**src/rtl/bcd_pkg.sv**
```systemverilog
// Shared definitions for the ASCII-to-BCD collector: FSM states, ASCII codes
// and the BCD digit width.
package bcd_pkg;

  localparam int unsigned BCD_W = 4;

  localparam logic [7:0] ASCII_ZERO = 8'h30;
  localparam logic [7:0] ASCII_NINE = 8'h39;
  localparam logic [7:0] ASCII_CR   = 8'h0D;
  localparam logic [7:0] ASCII_BS   = 8'h08;

  typedef enum logic [1:0] {
    EMPTY,
    COLLECT,
    ISSUE,
    WAIT
  } state_e;

endpackage

```
**src/rtl/ascii_digit_decode.sv**
```systemverilog
// Combinational byte classifier: decimal digit, terminator, backspace.
// Backspace is recognised only when ASCII_BCD_BACKSPACE_EN is defined.
module ascii_digit_decode
  import bcd_pkg::*;
#(
  parameter logic [7:0] TERM_CHAR = ASCII_CR
) (
  input  logic [7:0]       rx_data_i,
  output logic             is_digit_o,
  output logic             is_term_o,
  output logic             is_bs_o,
  output logic [BCD_W-1:0] value_o
);

  always_comb begin
    is_digit_o = (rx_data_i >= ASCII_ZERO) && (rx_data_i <= ASCII_NINE);
    is_term_o  = (rx_data_i == TERM_CHAR);
`ifdef ASCII_BCD_BACKSPACE_EN
    is_bs_o    = (rx_data_i == ASCII_BS);
`else
    is_bs_o    = 1'b0;
`endif
    value_o    = rx_data_i[BCD_W-1:0];
  end

endmodule

```
**src/rtl/ascii_bcd_collector.sv**
```systemverilog
// Collects up to two ASCII decimal digits and hands them to the BCD-to-binary
// converter on a terminator. Optional backspace editing: ASCII_BCD_BACKSPACE_EN.
module ascii_bcd_collector
  import bcd_pkg::*;
#(
  parameter logic [7:0]  TERM_CHAR  = ASCII_CR,
  parameter int unsigned MAX_DIGITS = 2
) (
  input  logic             clk,
  input  logic             rst_n,
  input  logic [7:0]       rx_data,
  input  logic             rx_valid,
  input  logic             conv_ready,
  input  logic             conv_done,
  output logic             start,
  output logic [BCD_W-1:0] dig1,
  output logic [BCD_W-1:0] dig0,
  output logic             busy,
  output logic             err_tick,
  output logic             overrun_tick
);

  if (MAX_DIGITS != 2) begin : g_bad_max_digits
    $error("ascii_bcd_collector: MAX_DIGITS must be 2 to match the converter");
  end

  state_e           state_q, state_d;
  logic [1:0]       count_q, count_d;
  logic [BCD_W-1:0] dig1_q, dig1_d, dig0_q, dig0_d;
  logic             err_q, err_d, ovr_q, ovr_d;

  logic             is_digit, is_term, is_bs;
  logic [BCD_W-1:0] value;

  ascii_digit_decode #(
    .TERM_CHAR (TERM_CHAR)
  ) u_decode (
    .rx_data_i  (rx_data),
    .is_digit_o (is_digit),
    .is_term_o  (is_term),
    .is_bs_o    (is_bs),
    .value_o    (value)
  );

  always_ff @(posedge clk or negedge rst_n) begin
    if (!rst_n) begin
      state_q <= EMPTY;
      count_q <= '0;
      dig1_q  <= '0;
      dig0_q  <= '0;
      err_q   <= 1'b0;
      ovr_q   <= 1'b0;
    end else begin
      state_q <= state_d;
      count_q <= count_d;
      dig1_q  <= dig1_d;
      dig0_q  <= dig0_d;
      err_q   <= err_d;
      ovr_q   <= ovr_d;
    end
  end

  always_comb begin
    state_d = state_q;
    count_d = count_q;
    dig1_d  = dig1_q;
    dig0_d  = dig0_q;
    err_d   = 1'b0;
    ovr_d   = 1'b0;
    start   = 1'b0;
    case (state_q)
      EMPTY, COLLECT: begin
        if (rx_valid) begin
          if (is_digit) begin
            if (count_q == 2'd0) begin
              dig1_d  = '0;
              dig0_d  = value;
              count_d = 2'd1;
              state_d = COLLECT;
            end else if (count_q == 2'd1) begin
              dig1_d  = dig0_q;
              dig0_d  = value;
              count_d = 2'd2;
            end else begin
              // overflow: the offending digit is discarded with the buffer
              err_d   = 1'b1;
              dig1_d  = '0;
              dig0_d  = '0;
              count_d = '0;
              state_d = EMPTY;
            end
          end else if (is_term) begin
            if (state_q == COLLECT) state_d = ISSUE;
          end else if (is_bs) begin
            if (count_q == 2'd2) begin
              dig0_d  = dig1_q;
              dig1_d  = '0;
              count_d = 2'd1;
            end else if (count_q == 2'd1) begin
              dig0_d  = '0;
              count_d = '0;
              state_d = EMPTY;
            end
          end else begin
            err_d   = 1'b1;
            dig1_d  = '0;
            dig0_d  = '0;
            count_d = '0;
            state_d = EMPTY;
          end
        end
      end
      ISSUE: begin
        ovr_d = rx_valid;
        if (conv_ready) begin
          start   = 1'b1;
          state_d = WAIT;
        end
      end
      WAIT: begin
        ovr_d = rx_valid;
        if (conv_done) begin
          dig1_d  = '0;
          dig0_d  = '0;
          count_d = '0;
          state_d = EMPTY;
        end
      end
      default: state_d = EMPTY;
    endcase
  end

  assign dig1         = dig1_q;
  assign dig0         = dig0_q;
  assign busy         = (state_q == ISSUE) || (state_q == WAIT);
  assign err_tick     = err_q;
  assign overrun_tick = ovr_q;

endmodule

```
**config.mk**
```make
export PLATFORM = asap7
export DESIGN_NAME = ascii_bcd_collector
export DESIGN_NICKNAME = d
export VERILOG_FILES = /design/src/rtl/bcd_pkg.sv /design/src/rtl/ascii_digit_decode.sv /design/src/rtl/ascii_bcd_collector.sv
export SDC_FILE = /design/constraint.sdc
export NUM_CORES = 1
export LEC_CHECK = 0
export ABC_AREA = 1
export BUFFER_PORTS_ARGS = -buffer_cell BUFx2_ASAP7_75t_R
export CAP_MARGIN = 25
export CORE_MARGIN = 1
export CORE_UTILIZATION = 54
export CORNER = TC
export DETAILED_ROUTE_END_ITERATION = 10
export PLACE_DENSITY = 0.81
export SLEW_MARGIN = 20
export SYNTH_ARGS = -nofsm -noshare
export SYNTH_HDL_FRONTEND = slang
export SYNTH_SLANG_ARGS = --single-unit
```
**constraint.sdc**
```tcl
# times in ps, capacitances in fF
create_clock -name clk -period 260 [get_ports clk]
set_input_delay 0 -clock clk [delete_from_list [all_inputs] [get_ports clk]]
set_output_delay 0 -clock clk [all_outputs]
set_load 2 [all_outputs]
```
==> qor.csv, run 1 <==
metric,value,unit
outcome,"complete, no violations",
top-count cell post-synth,INVx1_ASAP7_75t_R,
CTS tree,done,
Crit path max-delay family,compound AO/OA/AOI/OAI gates,
proportion of layout cells with a drive suffix above 1,37.5,%
Worst Path Required,284,ps
critical path start-end classification,reg2reg,
maximum number of pins on one net before global-route repair,15,
routed via count,1036,
detailed-routed wire length on M3,112,um
worst setup path start,state_q[1]$_DFFE_PN0P_,
Crit. path cell count,7,
classification of the worst-slack hold path,in2reg,
post-synthesis instance total,106,
RSZ-0062 raised after global routing,no,
Avg Synthesized Cell Area,0.131,sq um
Die W,7.06,um
"post-synthesis share of cell area spent on and, or, nand and nor gates",29.5,%
setup slack of the most critical reg-to-reg path,24,ps
xor-xnor portion of the synthesized cell area,0,%
pre-CTS setup slack,7.24,ps
internal power,77.8,uW
Max transition margin,81.0,%
Synth cell types,19,
#FFs+latches synth,14,
depth of the most critical reg-to-reg path,7,
effective utilization at floorplan,56.8,%
RePlAce Congestion,0.476,
combinational family with the most area after synthesis,simple AND/OR/NAND/NOR gates,
Final Hold Vio Count,0,
data arrival time of the worst path,260,ps
nets,175,
top-area cell type share of the netlist area,38.3,%
Worst path slowest cell,DFFASRHQNx1_ASAP7_75t_R,
highest fanout seen on the critical path,9,
number of setup violations in the final report,0,
share of total power consumed by net switching,43.5,%
antenna-violating nets left,0,
cell breakdown of the critical path,BUFx6f -> NAND2x2 -> INVx2 -> AOI21x1 -> AO21x2 -> BUFx3 -> OAI21x1,
clock network latency to the later pin of the worst-skew pair,42,ps
top_reg_cell synth,DFFASRHQNx1_ASAP7_75t_R,
floorplan core area,24.4,sq um
skew final,3.16,ps
wire length of the first global-routing pass,408,um
Die Outline Area,49.9,sq um
Post-Route WL,232,um
cell type contributing the most total cell area after synthesis,DFFASRHQNx1_ASAP7_75t_R,
Die H,7.06,um
clock transition at the register clock pins on the worst setup and hold paths after CTS,25,ps
H-tree levels,1,
count of port buffers added during placement,24,
Area contributors post-synth,"DFFASRHQNx1_ASAP7_75t_R (38%), NAND2x1_ASAP7_75t_R (10%), OAI21x1_ASAP7_75t_R (10%)",
Pwr per Cell Area,7540,mW/mm^2
via count of the first global-routing pass,1028,
layout overhead on the synthesized area,31.8,%
Adder-Cell Fraction of Synth Area,0,%
relative contribution of combinational cells to total power,44.9,%
PnR worst setup slack,24.1,ps
transition at the pin with the smallest max-transition slack,60.9,ps
sum of overflow across all layers after global routing,0,
clock buffer depth,2,
leakage power figure,13.9,nW
Antenna Cells,0,
fin crit share,90.7,%
vias per std cell,5.29,
synthesized cell area,13.9,sq um
Clock Power Share,22.6,%
total number of clock tree sinks,14,
number of primary I/O pins,25,
total CTS buffers,3,
switching power,59.9,uW
Yosys Warn Count,1,
Critical Path Sink,dig1[2]$_DFFE_PN0P_,
"number of placed instances, taps included",180,
total track usage,6.30,%
buffers inserted during post-CTS setup optimization,0,
slowest cell delay on critical path,62,ps
WL/cell,1.18,um
r2r endpoint,dig1[2]$_DFFE_PN0P_,
final HPWL from detailed placement,191,um
VDD IR max,4.68,mV
Layout Utilization,74.8,%
remaining design rule violation count,0,
number of violations reported at the end of detailed-routing iteration 0,9,
standard-cell row count,18,
CP Buf/Inv Count,3,
final instance count without filler cells,196,
CTS root buf,BUFx2_ASAP7_75t_R,
time the worst path needs with I/O delays and setup,236,ps
Compound-Gate Fraction of Synth Area,18.9,%
maxcap violations,0,
M2 Routed Length,83,um
nature of the critical path startpoint,flip-flop,
routed length on M4,22,um
worst-case hold slack,1.71,ps
commonest cells in the netlist,"INVx1_ASAP7_75t_R (20), NAND2x1_ASAP7_75t_R (16), DFFASRHQNx1_ASAP7_75t_R (14), OAI21x1_ASAP7_75t_R (12), NOR2x1_ASAP7_75t_R (9)",
max frequency,4240,MHz
sequential element share of the synthesized area,38.3,%
endpoint class of the critical path,flip-flop,
Reg-to-Reg Start,state_q[1]$_DFFE_PN0P_,
first-pass iteration count of the detailed router,2,
Total Negative Setup Slacks,0,ps
sequential share of power,32.5,%
Post-synth ARST share,100,%
number of pins exceeding their max-slew limit in the final report,0,
per-layer routing:
| layer | vias up | share of wire [%] | global-route usage (%) |
|---|---|---|---|
| M1 | 416 | - | - |
| M2 | 535 | 36 | 13.2 |
| M3 | 65 | 48 | 12.7 |
| M4 | 20 | 9.5 | 2.00 |
| M5 | 0 | 5.6 | 2.99 |
| M6 | 0 | 0 | 0 |
| M7 | - | 0 | 0 |
placed cells by master, fill, tap and decap left out:
cell / instances
BUFx6f_ASAP7_75t_R: 1
OAI22x1_ASAP7_75t_R: 4
AOI21x1_ASAP7_75t_R: 4
NOR2x1_ASAP7_75t_R: 9
OR2x2_ASAP7_75t_R: 4
NAND2x2_ASAP7_75t_R: 2
AO21x1_ASAP7_75t_R: 1
BUFx2_ASAP7_75t_R: 40
INVx1_ASAP7_75t_R: 20
TIEHIx1_ASAP7_75t_R: 14
BUFx3_ASAP7_75t_R: 3
AND2x2_ASAP7_75t_R: 5
INVx2_ASAP7_75t_R: 3
DFFASRHQNx1_ASAP7_75t_R: 14
NAND2x1_ASAP7_75t_R: 16
NOR3x1_ASAP7_75t_R: 2
OAI21x1_ASAP7_75t_R: 12
INVx11_ASAP7_75t_R: 1
AO21x2_ASAP7_75t_R: 1
NAND3x1_ASAP7_75t_R: 2
AND3x1_ASAP7_75t_R: 2
worst min path at each step:
stage	start	endpoint	slack (ps)	cells past startpoint
after floorplan	rst_n	count_q[0]$_DFFE_PN0P_	-21	0
after global placement	rst_n	dig0[2]$_DFFE_PN0P_	8	1
after detailed placement	rst_n	dig0[0]$_DFFE_PN0P_	9	1
after CTS	rx_data[6]	err_tick$_DFF_PN0_	1	4
after global routing	rx_data[6]	err_tick$_DFF_PN0_	3	4
final	rx_data[6]	err_tick$_DFF_PN0_	2	4
worst reg2reg max path, stage by stage (launching register included):
cell and delay (ps):
DFFASRHQNx1_ASAP7_75t_R 62, BUFx6f_ASAP7_75t_R 28, NAND2x2_ASAP7_75t_R 14, INVx2_ASAP7_75t_R 12, AOI21x1_ASAP7_75t_R 15, AO21x2_ASAP7_75t_R 45
BUFx3_ASAP7_75t_R 31, OAI21x1_ASAP7_75t_R 12
cells by family (layout without fill, tap and decap cells):
group / after synthesis / count (layout)
and+or+nand+nor: 42 / 42
buffers and inverters: 27 / 68
AOI/OAI and AO/OA: 22 / 22
DFF: 14 / 14
other: 1 / 14
repair_timing:
item / 4_1_cts / 5_1_grt
hold buffers: 13 / 0
endpoints found under the setup margin: 0 / 3
gates resized for setup: 0 / 1
hold endpoints to repair: 20 / 0
sequential cells by signal (all words and copies together) (netlist names):
name and flops:
dig0 4, dig1 4, state_q 2, count_q 2, err_tick 1, overrun_tick 1
power by group through the flow:
| stage | Combinational, mW | Clock (mW) | Sequential [mW] |
|---|---|---|---|
| 2_1_floorplan | 0.0480 | 0 | 0.0471 |
| 3_3_place_gp | 0.0580 | 0 | 0.0460 |
| 3_5_place_dp | 0.0587 | 0 | 0.0460 |
| 4_1_cts | 0.0620 | 0.0317 | 0.0447 |
| 5_1_grt | 0.0649 | 0.0338 | 0.0449 |
| 6_report | 0.0618 | 0.0312 | 0.0447 |
final cells by class:
class | count | area (sq um)
clock buffers | 3 | 0.219
well taps | 36 | 1.05
flip-flops and latches | 14 | 5.31
repair buffers | 41 | 3.11
tie cells | 14 | 0.612
inverters | 24 | 1.24
multi-input cells | 64 | 6.72
fillers | 131 | 6.15
stage by stage:
| stage | area (sq um) | power [mW] |
|---|---|---|
| finish | 18.3 | 0.138 |
| global placement | 17.1 | 0.104 |
| detailed placement | 17.1 | 0.105 |
| CTS | 18.2 | 0.138 |
| global route | 18.3 | 0.144 |
| floorplan | 14.4 | 0.0952 |
No activity file was read; power rests on OpenSTA's default activity.
==> run 2: changes to the inputs <==
--- a/config.mk
+++ b/config.mk
@@ -12,7 +12,7 @@
 export CORE_UTILIZATION = 54
 export CORNER = TC
 export DETAILED_ROUTE_END_ITERATION = 10
-export PLACE_DENSITY = 0.81
+export PLACE_DENSITY = 0.82
 export SLEW_MARGIN = 20
 export SYNTH_ARGS = -nofsm -noshare
 export SYNTH_HDL_FRONTEND = slang
==> run 2 against run 1 <==
Count of clock-buffer cells in the layout unchanged. Total power decreased by 0.46%. Flip-flop and latch count unchanged. Sequential power increased by 2%. Critical endpoint unchanged. Largest power group unchanged.
==> qor.csv, run 2 (synthesis gave the netlist of run 1 again) <==
metric,value,unit,change
wire length of the first global-routing pass,424,um,was 408 um
routed via count,1019,,was 1036
vias per std cell,5.25,,was 5.29
Die H,7.06,um,unchanged
clock network latency to the later pin of the worst-skew pair,42,ps,about the same
"most common cell after layout, fill and taps aside",BUFx2_ASAP7_75t_R,,unchanged
endpoint class of the critical path,flip-flop,,unchanged
Layout Utilization,74.0,%,was 74.8%
nature of the critical path startpoint,flip-flop,,unchanged
proportion of layout cells with a drive suffix above 1,36.1,%,was 37.5%
cell breakdown of the critical path,BUFx6f -> NAND2x2 -> INVx2 -> AOI21x1 -> AO21x1 -> BUFx3 -> NAND2x1 -> OAI21x1,,was BUFx6f -> NAND2x2 -> INVx2 -> AOI21x1 -> AO21x2 -> BUFx3 -> OAI21x1
source of the worst hold timing path,rx_data[6],,unchanged
classification of the worst-slack hold path,in2reg,,unchanged
Worst path slowest cell,DFFASRHQNx1_ASAP7_75t_R,,unchanged
total CTS buffers,3,,unchanged
Worst Path Required,285,ps,was 284 ps
Final Hold Vio Count,0,,unchanged
Reg-to-Reg Start,state_q[1]$_DFFE_PN0P_,,unchanged
Die W,7.06,um,unchanged
maxcap violations,0,,unchanged
data arrival time of the worst path,267,ps,was 260 ps
Pwr per Cell Area,7590,mW/mm^2,was 7540 mW/mm^2
count of port buffers added during placement,24,,unchanged
final HPWL from detailed placement,193,um,was 191 um
Crit path max-delay family,buffers and inverters,,was compound AO/OA/AOI/OAI gates
count of cells resized by post-cts repair,0,,unchanged
first-pass iteration count of the detailed router,2,,unchanged
Total Negative Setup Slacks,0,ps,unchanged
VDD IR max,5.15,mV,was 4.68 mV
WL/cell,1.23,um,was 1.18 um
effective utilization at floorplan,56.8,%,unchanged
Max transition margin,80.4,%,was 81.0%
number of setup violations in the final report,0,,unchanged
number of primary I/O pins,25,,unchanged
CP Buf/Inv Count,3,,unchanged
antenna-violating nets left,0,,unchanged
outcome,"complete, no violations",,unchanged
M2 Routed Length,84,um,was 83 um
clock buffer depth,2,,unchanged
RePlAce Congestion,0.475,,was 0.476
fin crit share,93.2,%,was 90.7%
CTS tree,done,,unchanged
transition at the pin with the smallest max-transition slack,62.6,ps,was 60.9 ps
critical path start-end classification,reg2reg,,unchanged
number of pins exceeding their max-slew limit in the final report,0,,unchanged
highest fanout seen on the critical path,10,,was 9
nets,173,,was 175
remaining design rule violation count,0,,unchanged
clock transition at the register clock pins on the worst setup and hold paths after CTS,24,ps,was 25 ps
number of violations reported at the end of detailed-routing iteration 0,22,,was 9
routed length on M4,23,um,was 22 um
total track usage,6.50,%,was 6.30%
maximum number of pins on one net before global-route repair,15,,unchanged
Post-Route WL,239,um,was 232 um
worst setup path start,state_q[1]$_DFFE_PN0P_,,unchanged
RSZ-0062 raised after global routing,no,,unchanged
max frequency,4130,MHz,was 4240 MHz
power after layout,137,uW,was 138 uW
Antenna Cells,0,,unchanged
slowest cell delay on critical path,64,ps,was 62 ps
fill cell total of the finished layout,130,,was 131
H-tree levels,1,,unchanged
floorplan core area,24.4,sq um,unchanged
detailed-routed wire length on M3,116,um,was 112 um
total number of clock tree sinks,14,,unchanged
layout overhead on the synthesized area,30.4,%,was 31.8%
Die Outline Area,49.9,sq um,unchanged
CTS root buf,BUFx2_ASAP7_75t_R,,unchanged
via count of the first global-routing pass,1065,,was 1028
leakage power figure,13.5,nW,was 13.9 nW
skew final,2.88,ps,was 3.16 ps
sum of overflow across all layers after global routing,0,,unchanged
most used cells in the layout excluding fill and tap cells,"BUFx2_ASAP7_75t_R (40), INVx1_ASAP7_75t_R (20), NAND2x1_ASAP7_75t_R (16), DFFASRHQNx1_ASAP7_75t_R (14), TIEHIx1_ASAP7_75t_R (14)",,unchanged
standard-cell row count,18,,unchanged
time the worst path needs with I/O delays and setup,242,ps,was 236 ps
[run 2: cell count changes in the layout (fill, tap and decap cells not counted), sizes merged]
cell,before,now
BUF,44,42
[run 2: path summary, 6_finish.rpt]
| kind | endpoint | slack (ps) | depth (start not counted) |
|---|---|---|---|
| setup / recovery | dig1[2]$_DFFE_PN0P_ | 18 | 8 |
| hold / removal | err_tick$_DFF_PN0_ | 3 | 4 |
| setup reg to reg | dig1[2]$_DFFE_PN0P_ | 18 | 8 |
| hold reg to reg | dig0[2]$_DFFE_PN0P_ | 61 | 1 |
| max in group asynchronous | state_q[1]$_DFFE_PN0P_ | 235 | 4 |
| min in group asynchronous | dig1[3]$_DFFE_PN0P_ | 4 | 4 |
[run 2: per-layer routing]
layer / global-route usage, % / vias to the layer above / part of all wire [%]
M1: - / 412 / -
M2: 13.3 / 524 / 35
M3: 13.3 / 65 / 49
M4: 1.75 / 18 / 9.6
M5: 3.58 / 0 / 6.3
M6: 0 / 0 / 0
M7: 0 / - / 0
[run 2: final cells by class]
cell class,instances,area (sq um),area share [%]
Multi-Input combinational cell,64,6.71,37.1
Inverter,24,1.24,6.86
Tap cell,36,1.05,5.81
Sequential cell,14,5.31,29.4
Timing Repair Buffer,39,2.93,16.2
Tie cell,14,0.612,3.39
Clock buffer,3,0.219,1.21
[run 2: repair_timing]
action,CTS,global route
hold buffers,13,0
setup buffers,0,0
endpoints found under the hold margin,20,0
[run 2: report_power, final]
| part | leakage [nW] | internal [mW] | switching [mW] |
|---|---|---|---|
| logic | 11.3 | 0.0219 | 0.0376 |
| clock network | 0.205 | 0.0120 | 0.0198 |
| registers | 2.02 | 0.0425 | 0.00331 |
| total | 13.5 | 0.0764 | 0.0607 |
[run 2: per-stage QoR]
stage                     setup WS, ps  hold WS (ps)  cells  area, sq um
after global routing              6.76          2.45    194         18.1
after detailed placement          17.2          8.97    178         16.9
after floorplan                   31.1         -21.2    119         14.4
after CTS                         18.0          2.74    194         18.1
final                             17.7          2.76    194         18.1
after global placement            22.5          8.37    178         16.9
[run 2: worst min-delay path: stages]
cell and delay, ps:
BUFx2_ASAP7_75t_R 15, NOR2x1_ASAP7_75t_R 14, NAND3x1_ASAP7_75t_R 15, AND3x1_ASAP7_75t_R 17
==> run 3: changes to the inputs <==
--- a/config.mk
+++ b/config.mk
@@ -9,11 +9,13 @@
 export BUFFER_PORTS_ARGS = -buffer_cell BUFx2_ASAP7_75t_R
 export CAP_MARGIN = 25
 export CORE_MARGIN = 1
-export CORE_UTILIZATION = 54
+export CORE_UTILIZATION = 55
 export CORNER = TC
 export DETAILED_ROUTE_END_ITERATION = 10
-export PLACE_DENSITY = 0.82
+export PLACE_DENSITY = 0.81
 export SLEW_MARGIN = 20
 export SYNTH_ARGS = -nofsm -noshare
 export SYNTH_HDL_FRONTEND = slang
+export SYNTH_HIERARCHICAL = 1
+export SYNTH_MINIMUM_KEEP_SIZE = 0
 export SYNTH_SLANG_ARGS = --single-unit
==> run 3 against run 2 <==
The flow now finishes with violations (negative hold slack). Total power shrank 23%. Sequential share of layout area shrank 5.4 points. Count of clock-buffer cells in the layout unchanged. Critical path type unchanged. Critical endpoint is now state_q[1]$_DFFE_PN0P_.
==> qor.csv, run 3 <==
metric,value,unit,change
antenna-violating nets left,0,,unchanged
VDD IR max,3.37,mV,was 5.15 mV
first-pass iteration count of the detailed router,2,,unchanged
clock network latency to the later pin of the worst-skew pair,41,ps,was 42 ps
CTS tree,done,,unchanged
Yosys Warn Count,33,,was 1
effective utilization at floorplan,58.1,%,was 56.8%
clock transition at the register clock pins on the worst setup and hold paths after CTS,24,ps,about the same
Die W,7.63,um,was 7.06 um
nature of the critical path startpoint,flip-flop,,unchanged
Synth cell types,23,,was 19
routed via count,1324,,was 1019
maximum number of pins on one net before global-route repair,15,,unchanged
standard-cell row count,20,,was 18
count of port buffers added during placement,24,,unchanged
Area contributors post-synth,"DFFASRHQNx1_ASAP7_75t_R (30%), OAI21x1_ASAP7_75t_R (16%), NAND2x1_ASAP7_75t_R (9.0%)",,"was DFFASRHQNx1_ASAP7_75t_R (38%), NAND2x1_ASAP7_75t_R (10%), OAI21x1_ASAP7_75t_R (10%)"
post-route standard cell area excluding fillers,22.1,sq um,was 18.1 sq um
leakage power figure,18.3,nW,was 13.5 nW
RePlAce Congestion,0.524,,was 0.475
number of pins exceeding their max-slew limit in the final report,0,,unchanged
WL/cell,1.34,um,was 1.23 um
sequential element share of the synthesized area,30.4,%,was 38.3%
violated checks,negative hold slack,,
max frequency,4030,MHz,was 4130 MHz
"number of placed instances, taps included",219,,was 178
most used cells in the layout excluding fill and tap cells,"BUFx2_ASAP7_75t_R (34), OAI21x1_ASAP7_75t_R (24), INVx1_ASAP7_75t_R (19), NAND2x1_ASAP7_75t_R (18)",,"was BUFx2_ASAP7_75t_R (40), INVx1_ASAP7_75t_R (20), NAND2x1_ASAP7_75t_R (16), DFFASRHQNx1_ASAP7_75t_R (14), TIEHIx1_ASAP7_75t_R (14)"
Layout Utilization,73.6,%,was 74.0%
post-synthesis instance total,144,,was 106
Antenna Cells,0,,unchanged
cell type contributing the most total cell area after synthesis,DFFASRHQNx1_ASAP7_75t_R,,unchanged
Max transition margin,70.7,%,was 80.4%
highest fanout seen on the critical path,8,,was 10
number of violations reported at the end of detailed-routing iteration 0,22,,unchanged
synthesized cell area,17.4,sq um,was 13.9 sq um
Die H,7.63,um,was 7.06 um
top-count cell post-synth,OAI21x1_ASAP7_75t_R,,was INVx1_ASAP7_75t_R
top-area cell type share of the netlist area,30.4,%,was 38.3%
transition at the pin with the smallest max-transition slack,93.8,ps,was 62.6 ps
wire length of the first global-routing pass,543,um,was 424 um
endpoint class of the critical path,flip-flop,,unchanged
RSZ-0062 raised after global routing,no,,unchanged
proportion of layout cells with a drive suffix above 1,38.8,%,was 36.1%
Final Hold Vio Count,2,,was 0
total number of clock tree sinks,14,,unchanged
final HPWL from detailed placement,271,um,was 193 um
Avg Synthesized Cell Area,0.121,sq um,was 0.131 sq um
fin crit share,95.4,%,was 93.2%
clock buffer depth,2,,unchanged
fill cell total of the finished layout,168,,was 130
worst-case hold slack,-0.393,ps,was 2.76 ps
number of primary I/O pins,25,,unchanged
layout overhead on the synthesized area,26.8,%,was 30.4%
nets,211,,was 173
critical path start-end classification,reg2reg,,unchanged
data arrival time of the worst path,274,ps,was 267 ps
outcome,"finished, violations left",,"was complete, no violations"
maxcap violations,0,,unchanged
time the worst path needs with I/O delays and setup,248,ps,was 242 ps
"most common cell after layout, fill and taps aside",BUFx2_ASAP7_75t_R,,unchanged
skew final,2.60,ps,was 2.88 ps
final instance count without filler cells,236,,was 194
CTS root buf,BUFx2_ASAP7_75t_R,,unchanged
power after layout,105,uW,was 137 uW
number of setup violations in the final report,0,,unchanged
total track usage,7.06,%,was 6.50%
Post-DP Area,20.6,sq um,was 16.9 sq um
remaining design rule violation count,0,,unchanged
Pwr per Cell Area,4760,mW/mm^2,was 7590 mW/mm^2
#FFs+latches synth,14,,unchanged
top_reg_cell synth,DFFASRHQNx1_ASAP7_75t_R,,unchanged
Post-Route WL,317,um,was 239 um
Die Outline Area,58.2,sq um,was 49.9 sq um
via count of the first global-routing pass,1307,,was 1065
Worst Path Required,286,ps,was 285 ps
H-tree levels,1,,unchanged
sum of overflow across all layers after global routing,0,,unchanged
Post-synth ARST share,100,%,unchanged
floorplan core area,30.0,sq um,was 24.4 sq um
total CTS buffers,3,,unchanged
vias per std cell,5.61,,was 5.25
classification of the worst-slack hold path,in2reg,,unchanged
commonest cells in the netlist,"OAI21x1_ASAP7_75t_R (24), INVx1_ASAP7_75t_R (19), NAND2x1_ASAP7_75t_R (18), DFFASRHQNx1_ASAP7_75t_R (14)",,"was INVx1_ASAP7_75t_R (20), NAND2x1_ASAP7_75t_R (16), DFFASRHQNx1_ASAP7_75t_R (14), OAI21x1_ASAP7_75t_R (12), NOR2x1_ASAP7_75t_R (9)"
[run 3: what timing repair did]
| action | 4_1_cts | 5_1_grt |
|---|---|---|
| pin swaps | 0 | 1 |
| setup buffers | 1 | 6 |
| resized for setup | 0 | 0 |
| hold buffers | 7 | 0 |
| setup endpoints to repair | 10 | 2 |
| endpoints found under the hold margin | 18 | 0 |
[run 3: cells by family (layout without fill, tap and decap cells)]
group / count (synthesis) / count (layout) / share of synthesized area (%)
flip-flops: 14 / 14 / 30.4
AO/OA/AOI/OAI: 35 / 35 / 22.4
other: 2 / 15 / 0.502
buffers and inverters: 36 / 75 / 12.5
AND/OR/NAND/NOR: 57 / 57 / 34.2
[run 3: path summary, 6_finish.rpt]
check | from | endpoint | slack, ps | depth (start not counted)
worst max-delay path | state_q[1]$_DFFE_PN0P_ | state_q[1]$_DFFE_PN0P_ | 12 | 8
worst min-delay path | rx_data[1] | dig0[1]$_DFFE_PN0P_ | -0.4 | 4
worst max register to register | state_q[1]$_DFFE_PN0P_ | state_q[1]$_DFFE_PN0P_ | 12 | 8
worst min register to register | dig0[0]$_DFFE_PN0P_ | dig0[0]$_DFFE_PN0P_ | 67 | 3
max in group asynchronous | rst_n | dig0[3]$_DFFE_PN0P_ | 235 | 4
min in group asynchronous | rst_n | dig1[0]$_DFFE_PN0P_ | 5 | 4
[run 3: report_power, final]
group	internal, mW	switching (mW)	total, mW	leakage (nW)
Sequential	0.0373	0.00109	0.0384	1.99
Clock	0.0120	0.0185	0.0305	0.205
Combinational	0.0141	0.0222	0.0364	16.1
Total	0.0634	0.0418	0.105	18.3
[run 3: worst max-delay path, stage by stage (launching register included)]
cell                     delay, ps
DFFASRHQNx1_ASAP7_75t_R         75
BUFx6f_ASAP7_75t_R              29
BUFx3_ASAP7_75t_R               25
AND2x2_ASAP7_75t_R              24
NAND2x1_ASAP7_75t_R             19
INVx1_ASAP7_75t_R               14
AOI21x1_ASAP7_75t_R             20
NAND2x1_ASAP7_75t_R             13
OAI21x1_ASAP7_75t_R             13
[run 3: through the flow]
stage / setup TNS [ps] / setup slack (ps)
floorplan: 0 / 18.1
global placement: 0 / 3.69
detailed placement: -33.8 / -6.97
CTS: 0 / 9.22
global route: 0 / 4.69
finish: 0 / 11.9
[run 3: final cells by class]
cell class / instances / area [sq um] / area share (%)
tie cells: 15 / 0.656 / 2.97
clock buffers: 3 / 0.219 / 0.989
flip-flops and latches: 14 / 5.31 / 24.0
repair buffers: 44 / 3.51 / 15.9
multi-input cells: 92 / 9.87 / 44.7
inverters: 28 / 1.37 / 6.20
well taps: 40 / 1.17 / 5.28
[run 3: metal layers]
| metal | vias up | wire length (um) | GRT usage [%] |
|---|---|---|---|
| M1 | 535 | - | - |
| M2 | 695 | 105 | 14.3 |
| M3 | 78 | 170 | 15.9 |
| M4 | 16 | 32 | 1.84 |
| M5 | 0 | 9 | 2.09 |
| M6 | 0 | 0 | 0 |
| M7 | - | 0 | 0 |
